<file path="config.mk">
export PLATFORM = asap7
export DESIGN_NAME = muldiv_sequencer
export DESIGN_NICKNAME = d
export VERILOG_FILES = /design/src/rtl/muldiv_sequencer.sv
export SDC_FILE = /design/constraint.sdc
export NUM_CORES = 2
export LEC_CHECK = 0
export BUFFER_PORTS_ARGS = -buffer_cell BUFx4_ASAP7_75t_R
export CORE_MARGIN = 2.5
export CORE_UTILIZATION = 35
export CORNER = WC
export DETAILED_ROUTE_END_ITERATION = 6
export SETUP_SLACK_MARGIN = 30.0
export SLEW_MARGIN = 5
export SYNTH_ARGS = -nofsm -noshare
export SYNTH_HDL_FRONTEND = slang
export SYNTH_SLANG_ARGS = --single-unit
</file>
<file path="constraint.sdc">
# times in ps, capacitances in fF
create_clock -name clk -period 4180 [get_ports clk]
set_input_delay 209 -clock clk [delete_from_list [all_inputs] [get_ports clk]]
set_output_delay 209 -clock clk [all_outputs]
set_load 1 [all_outputs]
</file>
<file path="src/rtl/muldiv_sequencer.sv">
// Multi-cycle RV32M sequencer: fixed-depth multiply, 32-step restoring divide, one-cycle done pulse.
// Latency: mul C0+MUL_CYCLES+1, div C0+35, div special cases C0+2; stall_o holds the pipe until done_o.
module muldiv_sequencer #(
    parameter int XLEN       = 32,
    parameter int MUL_CYCLES = 2
) (
    input  logic            clk,
    input  logic            rst_n,
    input  logic            start_i,
    input  logic [4:0]      op_i,
    input  logic [XLEN-1:0] src_a_i,
    input  logic [XLEN-1:0] src_b_i,
    input  logic            flush_i,
    output logic            stall_o,
    output logic            busy_o,
    output logic            done_o,
    output logic [XLEN-1:0] result_o
);

    localparam int CW = $clog2(XLEN);

    localparam logic [4:0] OP_MUL    = 5'b01011;
    localparam logic [4:0] OP_MULH   = 5'b01100;
    localparam logic [4:0] OP_MULHSU = 5'b01101;
    localparam logic [4:0] OP_MULHU  = 5'b01110;
    localparam logic [4:0] OP_DIV    = 5'b01111;
    localparam logic [4:0] OP_DIVU   = 5'b10000;
    localparam logic [4:0] OP_REM    = 5'b10001;
    localparam logic [4:0] OP_REMU   = 5'b10010;

    localparam logic [CW-1:0]   MUL_LAST  = CW'(MUL_CYCLES - 1);
    localparam logic [CW-1:0]   ITER_LAST = CW'(XLEN - 1);
    localparam logic [XLEN-1:0] INT_MIN   = {1'b1, {(XLEN-1){1'b0}}};

    typedef enum logic [2:0] {
        S_IDLE,
        S_MUL,
        S_PREP,
        S_ITER,
        S_FIX,
        S_DONE
    } state_t;

    state_t state, state_nxt;

    logic [4:0]      op_q;
    logic [XLEN-1:0] a_q, b_q;
    logic [XLEN-1:0] rem_q, quo_q, dvs_q;
    logic [CW-1:0]   cnt_q;
    logic [XLEN-1:0] result_q;

    logic is_m_op;
    logic accept;

    assign is_m_op = (op_i >= OP_MUL) && (op_i <= OP_REMU);
    assign accept  = (state == S_IDLE) && start_i && is_m_op && !flush_i;

    // Operation decode from the latched op; mul/div fields only matter in their own states.
    logic a_signed, b_signed, signed_div, is_rem;
    assign a_signed   = (op_q != OP_MULHU);
    assign b_signed   = (op_q == OP_MUL) || (op_q == OP_MULH);
    assign signed_div = (op_q == OP_DIV) || (op_q == OP_REM);
    assign is_rem     = !((op_q == OP_DIV) || (op_q == OP_DIVU));

    logic [2*XLEN-1:0] mul_a, mul_b, mul_full;
    logic [XLEN-1:0]   mul_res;
    assign mul_a    = a_signed ? {{XLEN{a_q[XLEN-1]}}, a_q} : {{XLEN{1'b0}}, a_q};
    assign mul_b    = b_signed ? {{XLEN{b_q[XLEN-1]}}, b_q} : {{XLEN{1'b0}}, b_q};
    assign mul_full = mul_a * mul_b;
    assign mul_res  = (op_q == OP_MUL) ? mul_full[XLEN-1:0] : mul_full[2*XLEN-1:XLEN];

    logic div_zero, div_ovf, div_special;
    assign div_zero    = (b_q == '0);
    assign div_ovf     = signed_div && (a_q == INT_MIN) && (b_q == '1);
    assign div_special = div_zero || div_ovf;

    logic [XLEN-1:0] abs_a, abs_b;
    assign abs_a = a_q[XLEN-1] ? -a_q : a_q;
    assign abs_b = b_q[XLEN-1] ? -b_q : b_q;

    // Restoring step: the partial remainder never reaches the divisor, so XLEN+1 bits suffice.
    logic [XLEN:0]   shifted, diff;
    logic [XLEN-1:0] step_rem, step_quo;
    assign shifted  = {rem_q, quo_q[XLEN-1]};
    assign diff     = shifted - {1'b0, dvs_q};
    assign step_rem = diff[XLEN] ? shifted[XLEN-1:0] : diff[XLEN-1:0];
    assign step_quo = {quo_q[XLEN-2:0], ~diff[XLEN]};

    logic [XLEN-1:0] q_fix, r_fix, fix_res;
    assign q_fix   = (signed_div && (a_q[XLEN-1] ^ b_q[XLEN-1])) ? -quo_q : quo_q;
    assign r_fix   = (signed_div && a_q[XLEN-1]) ? -rem_q : rem_q;
    assign fix_res = is_rem ? r_fix : q_fix;

    always_ff @(posedge clk or negedge rst_n) begin
        if (!rst_n) begin
            state <= S_IDLE;
        end else begin
            state <= state_nxt;
        end
    end

    always_comb begin
        state_nxt = state;
        case (state)
            S_IDLE: if (accept) state_nxt = (op_i >= OP_DIV) ? S_PREP : S_MUL;
            S_MUL: begin
                if (flush_i)                state_nxt = S_IDLE;
                else if (cnt_q == MUL_LAST) state_nxt = S_DONE;
            end
            S_PREP: begin
                if (flush_i)          state_nxt = S_IDLE;
                else if (div_special) state_nxt = S_DONE;
                else                  state_nxt = S_ITER;
            end
            S_ITER: begin
                if (flush_i)                 state_nxt = S_IDLE;
                else if (cnt_q == ITER_LAST) state_nxt = S_FIX;
            end
            S_FIX:   state_nxt = flush_i ? S_IDLE : S_DONE;
            S_DONE:  state_nxt = S_IDLE;
            default: state_nxt = S_IDLE;
        endcase
    end

    always_comb begin
        busy_o   = (state != S_IDLE);
        done_o   = (state == S_DONE);
        stall_o  = accept || (busy_o && !done_o);
        result_o = result_q;
    end

    always_ff @(posedge clk or negedge rst_n) begin
        if (!rst_n) begin
            op_q     <= '0;
            a_q      <= '0;
            b_q      <= '0;
            rem_q    <= '0;
            quo_q    <= '0;
            dvs_q    <= '0;
            cnt_q    <= '0;
            result_q <= '0;
        end else begin
            case (state)
                S_IDLE: begin
                    if (accept) begin
                        op_q  <= op_i;
                        a_q   <= src_a_i;
                        b_q   <= src_b_i;
                        cnt_q <= '0;
                    end
                end
                S_MUL: begin
                    if (!flush_i) begin
                        cnt_q <= cnt_q + 1'b1;
                        if (cnt_q == MUL_LAST) result_q <= mul_res;
                    end
                end
                S_PREP: begin
                    if (!flush_i) begin
                        if (div_zero) begin
                            result_q <= is_rem ? a_q : '1;
                        end else if (div_ovf) begin
                            result_q <= is_rem ? '0 : INT_MIN;
                        end else begin
                            quo_q <= signed_div ? abs_a : a_q;
                            dvs_q <= signed_div ? abs_b : b_q;
                            rem_q <= '0;
                            cnt_q <= '0;
                        end
                    end
                end
                S_ITER: begin
                    if (!flush_i) begin
                        rem_q <= step_rem;
                        quo_q <= step_quo;
                        cnt_q <= cnt_q + 1'b1;
                    end
                end
                S_FIX: begin
                    if (!flush_i) result_q <= fix_res;
                end
                default: ;
            endcase
        end
    end

endmodule
</file>
* Word level (Yosys, flattened, before mapping)
Index checks and enable logic that the tools add are counted.
Cells by class: add/sub/neg operators 6, multipliers 1, $lt $le $gt $ge 3, equality and inequality tests 27, multiplexer cells 46, bitwise gates (word level) 5, reductions and logical operators 29
Operators with widths (count):
- two-way mux 32 bit | 25
- two-way mux 64 bit | 2
- negator 32 bit | 4
- one-hot mux 32 bit (2 select lines) | 2
- one-hot mux 32 bit (3 select lines) | 1
- == test 32 bit, second input constant | 2
- multiplier 64 x 64 -> 64 bit | 1
- subtractor 33 x 32 -> 33 bit | 1
- zero test 32 bit | 1
- two-way mux 5 bit | 5
- two-way mux 3 bit | 8
- != test 2 bit, second input constant | 9
- == test 5 x 4 -> 1 bit, second input constant | 3
- == test 5 bit, second input constant | 3
- one-hot mux 3 bit (5 select lines) | 1
- one-hot mux 5 bit (3 select lines) | 1
- AND reduction 6 bit | 2
- greater-or-equal comparator 5 x 4 -> 1 bit, second input constant | 2
- logical AND 1 bit | 9
- != test 3 bit, second input constant | 3
- nonzero test 3 bit | 3
- == test 3 x 2 -> 1 bit, second input constant | 2
- == test 3 bit, second input constant | 2
- adder 5 x 1 -> 5 bit, second input constant | 1
- other kinds (16) | 24
Word-level totals: bits in registers 205, output and inout port bits 35, logic and storage cells 126

* Longest topological paths before layout
word-level depth 8, gate-level depth with buffers 43

* Worst setup path before layout
No wires, ideal clock.
path kind register to register, start register op_q[0], end register result_q[31] (netlist: result_o[31]), setup time 36.4 ps, arrival time 2371.2 ps, required time 4143.6 ps, path slack 1772.4 ps, stages on the path, launching flop included 41, buffers on the path 3, clock period less this slack 2407.6 ps, path through DFFASRHQNx1 > INVx2 > OR3x1 > AOI21x1 > NAND2x1 > BUFx3 > BUFx2 > BUFx2 > NOR2x1 > FAx1 > INVx1 > FAx1 > XNOR2x2 > XNOR2x2 > FAx1 > INVx1 > FAx1 > INVx1 > [... 5 more ...] > FAx1 > FAx1 > XNOR2x2 > XNOR2x2 > XNOR2x2 > XNOR2x2 > XNOR2x2 > XNOR2x2 > XNOR2x2 > XNOR2x2 > XNOR2x2 > XNOR2x2 > XNOR2x2 > AND3x1 > OR3x1 > OA21x2 > OR3x1 > OAI21x1
Between the ends: longest elaborated chain between the ends 8, elaborated cells between the ends (all ways) 31, classes of those cells 1 x mul; 7 x eq/ne; 15 x mux; 8 x reduce/logical
RTL lines:
- from (decl) | line 46 | logic [4:0] op_q;
- from (signal assigned) | line 146 | op_q <= op_i;
- == test 5 x 4 -> 1 bit, on equally long branches | line 61, 70
- logical OR 1 bit | line 61 | assign b_signed = (op_q == OP_MUL) || (op_q == OP_MULH);
- two-way mux 64 bit | line 68 | assign mul_b = b_signed ? {{XLEN{b_q[XLEN-1]}}, b_q} : {{XLEN{1'b0}}, b_q};
- multiplier 64 x 64 -> 64 bit | line 69 | assign mul_full = mul_a * mul_b;
- two-way mux 32 bit | line 70 | assign mul_res = (op_q == OP_MUL) ? mul_full[XLEN-1:0] : mul_full[2*XLEN-1:XLEN];
- two-way mux 32 bit | line 155 | if (cnt_q == MUL_LAST) result_q <= mul_res;
- two-way mux 32 bit | line 153 | if (!flush_i) begin
- one-hot mux 32 bit (3 select lines) | line 143 | case (state)
- to (signal assigned) | line 155
- to (signal assigned) | line 161 | result_q <= is_rem ? a_q : '1;
- to (signal assigned) | line 163 | result_q <= is_rem ? '0 : INT_MIN;
- to (decl) | line 50 | logic [XLEN-1:0] result_q;
Several ways; a longest one is shown, not always the timed one. The select of a mux whose other input is x is not followed. A chain may end at the register's enable or synchronous reset.

* Final worst setup path
Ends and elaborated chain as after synthesis.

==> results.cfg <==
[route]
via_per_inst = 7.46
post_drt_wl_per_cell_um = 3.02
drtIter0Drc = 1837
detail-route-antenna-nets = 0
num_vias = 64900
dr.pass1.iters = 5
drc_errors = 0
wirelength_um = 26300

[global_routing]
grt_max_degree = 75
grt_overflow = 0
grt_pass1_vias = 59900
grtUsageTotal_pct = 10.1
grt_pass1_wl_um = 38100

[clock_network]
cts_resized = 0
cts_buffers = 16
htree_levels = 1
cts.hold.buffers_added = 0
cts.path.max_buffers = 3
cts_tree = done
cts_root_buffer = BUFx16f
path_clk_slew_ps = 20
post-cts-setup-buffers = 0
clock-sinks = 205
insertion_delay_ps = 108

[placement]
gp_congestion = 0.644
io_buffers = 107
hpwl_um = 21400

[setup_path]
rr_endpoint = result_o[31]
start_kind = flip-flop
cp_max_fo = 26
crit_required_ps = 4254
max_stage_delay_ps = 239
crit_type = reg -> reg
r2r_slack_ps = 1447
end_kind = flip-flop
r2r_start = op_q[0]
crit_arrival_ps = 2807
cpMostUsedCell = XNOR2x2
cp_slowest_cell = FAx1
reg2reg_depth = 39
crit_end = result_o[31]
crit_start = op_q[0]

[timing]
fin_setup_tns_ps = 0
fin_crit_sh_pct = 65.4
finalHoldViolCount = 0
rsz0062_at_grt = false
fin_skew_ps = 11.7
finalMaxSlewViolations = 0
slew-limit-headroom_pct = 3.28
period_needed_ps = 2733
max_freq_mhz = 366
setup_viol = 0
max_slew.worst_pin.slew_ps = 310

[synthesis]
syn_avg_cell_area_um2 = 0.110
yosysWarnings = 1
synth_comb_area_leader = adder cells
seq_area_frac_synth_pct = 8.69
synthAdderAreaFrac_pct = 31.2
synth_top_cell_area_share_pct = 28.2
synth_compound_area_share_pct = 9.10
yosys.area_share.simple_pct = 21.0
syn-cell-area_um2 = 894
yosys-top-cells-area = FAx1 28%, NOR2x1 11%, INVx1 11%
netlist_instances = 8093
yosys-top-cells-count = 2,288 x INVx1, 1,233 x FAx1, 1,174 x NOR2x1
synth.distinct_cells = 48
async_flop_share_pct = 100
synth.most_common_cell = INVx1
synthXorXnorAreaFrac_pct = 15.0
synth_top_flop_cell = DFFASRHQNx1
synth_seq_cells = 205
yosysTopAreaCell = FAx1

[floorplanning]
initial_core_util_pct = 35.3
die-area_mm2 = 0.00308
rows = 186
io_pins = 108
die_w_um = 55.5
core_mm2 = 0.00254
die_h_um = 55.5

[layout]
drive_above_1_share_pct = 24.0
multiInputGateArea_um2 = 681
fin_nets = 9438
fillCellCount = 12400
area_growth_pct = 2.91
ff_latch_area_um2 = 77.7
diodes = 0

[min_path]
holdPathStages = 1
hold_class = reg -> reg

[flow_run]
drv_cap = 0

[status]
status = complete, no violations
-- sequential cells by signal, indices dropped and copies added, names as in the netlist --
register  count
a_q          32
b_q          32
dvs_q        32
quo_q        32
rem_q        32
result_o     32
cnt_q         5
op_q          5
state         3
-- critical path, delay by kind of cell (launching register included) --
kind	cells	cell delay (ps)
AND/OR/NAND/NOR	6	404
XOR/XNOR	13	702
buffers and inverters	8	448
AO/OA/AOI/OAI	3	67
adder cells (fa/ha/maj)	9	938
flip-flops	1	122
-- layer usage --
metal  global-route usage, %  vias to the layer above  part of all wire, %  wire length [um]
M4                      3.71                      418                   15              4040
M1                         -                    20700                    -                 -
M2                      22.3                    38500                   31              8250
M6                         0                        2                 0.10                27
M7                         0                        -                    0                 0
M3                      21.3                     5247                   50             13100
M5                      1.80                       15                  3.0               800
-- layout by cell type (no fill, tap or decap), types with 4 or more instances in the layout --
master,instances
XNOR2x2,564
AO221x1,28
XNOR2x1,16
AND3x1,139
BUFx6f,11
OR4x1,21
BUFx4,106
NOR2x1,1174
XOR2x2,252
AND5x1,19
DFFASRHQNx1,205
OA22x2,15
OA21x2,135
BUFx24,14
OA211x2,80
OR3x1,191
OA31x2,5
BUFx2,72
OR5x1,6
AND2x2,191
FAx1,1233
OAI22x1,31
NOR3x1,5
BUFx3,56
MAJx2,207
OAI21x1,76
TIEHIx1,205
AND4x1,25
AO21x2,5
NAND2x1,158
AO22x1,7
BUFx5,34
AO21x1,284
INVx1,2286
AOI22x1,5
INVx2,4
NAND3x1,4
AOI21x1,65
OR2x2,168
-- worst min-delay path by stage --
stage | startpoint | endpoint | slack (ps)
after floorplan | result_o[24] | result_o[24] | 80
after global placement | result_o[1] | result_o[1] | 87
after detailed placement | result_o[21] | result_o[21] | 87
after CTS | result_o[21] | result_o[21] | 87
after global routing | result_o[21] | result_o[21] | 91
final | result_o[21] | result_o[21] | 88
-- kinds of logic (layout without fill, tap and decap cells) --
| logic type | after synthesis | count (layout) |
|---|---|---|
| buf+inv | 2754 | 2596 |
| other cells | 1 | 205 |
| fa+ha+maj | 1440 | 1440 |
| compound gates | 752 | 752 |
| xor+xnor | 832 | 832 |
| flops | 205 | 205 |
| simple gates | 2109 | 2109 |
-- stage by stage --
stage,setup WS [ps],cells,utilization [%],area [um^2],hold slack (ps)
4_1_cts,1479,8694,36.3,919,87.5
3_5_place_dp,1477,8669,35.9,911,87.3
2_1_floorplan,1772,8297,-,903,80.2
6_report,1447,8699,36.3,920,88.3
5_1_grt,1380,8699,36.3,920,90.8
3_3_place_gp,1480,8667,35.9,911,86.8
-- area by class of cell --
type	count	area share, %
multi-input cells	5133	74.1
inverters	2291	10.9
flip-flops and latches	205	8.45
repair buffers	280	2.91
well taps	560	1.78
tie cells	205	0.975
clock buffers	23	0.880
clock inverters	2	0.0507
Power is not shown: default switching activity piles up to over one toggle a cycle in this logic, so the estimate is an artifact.
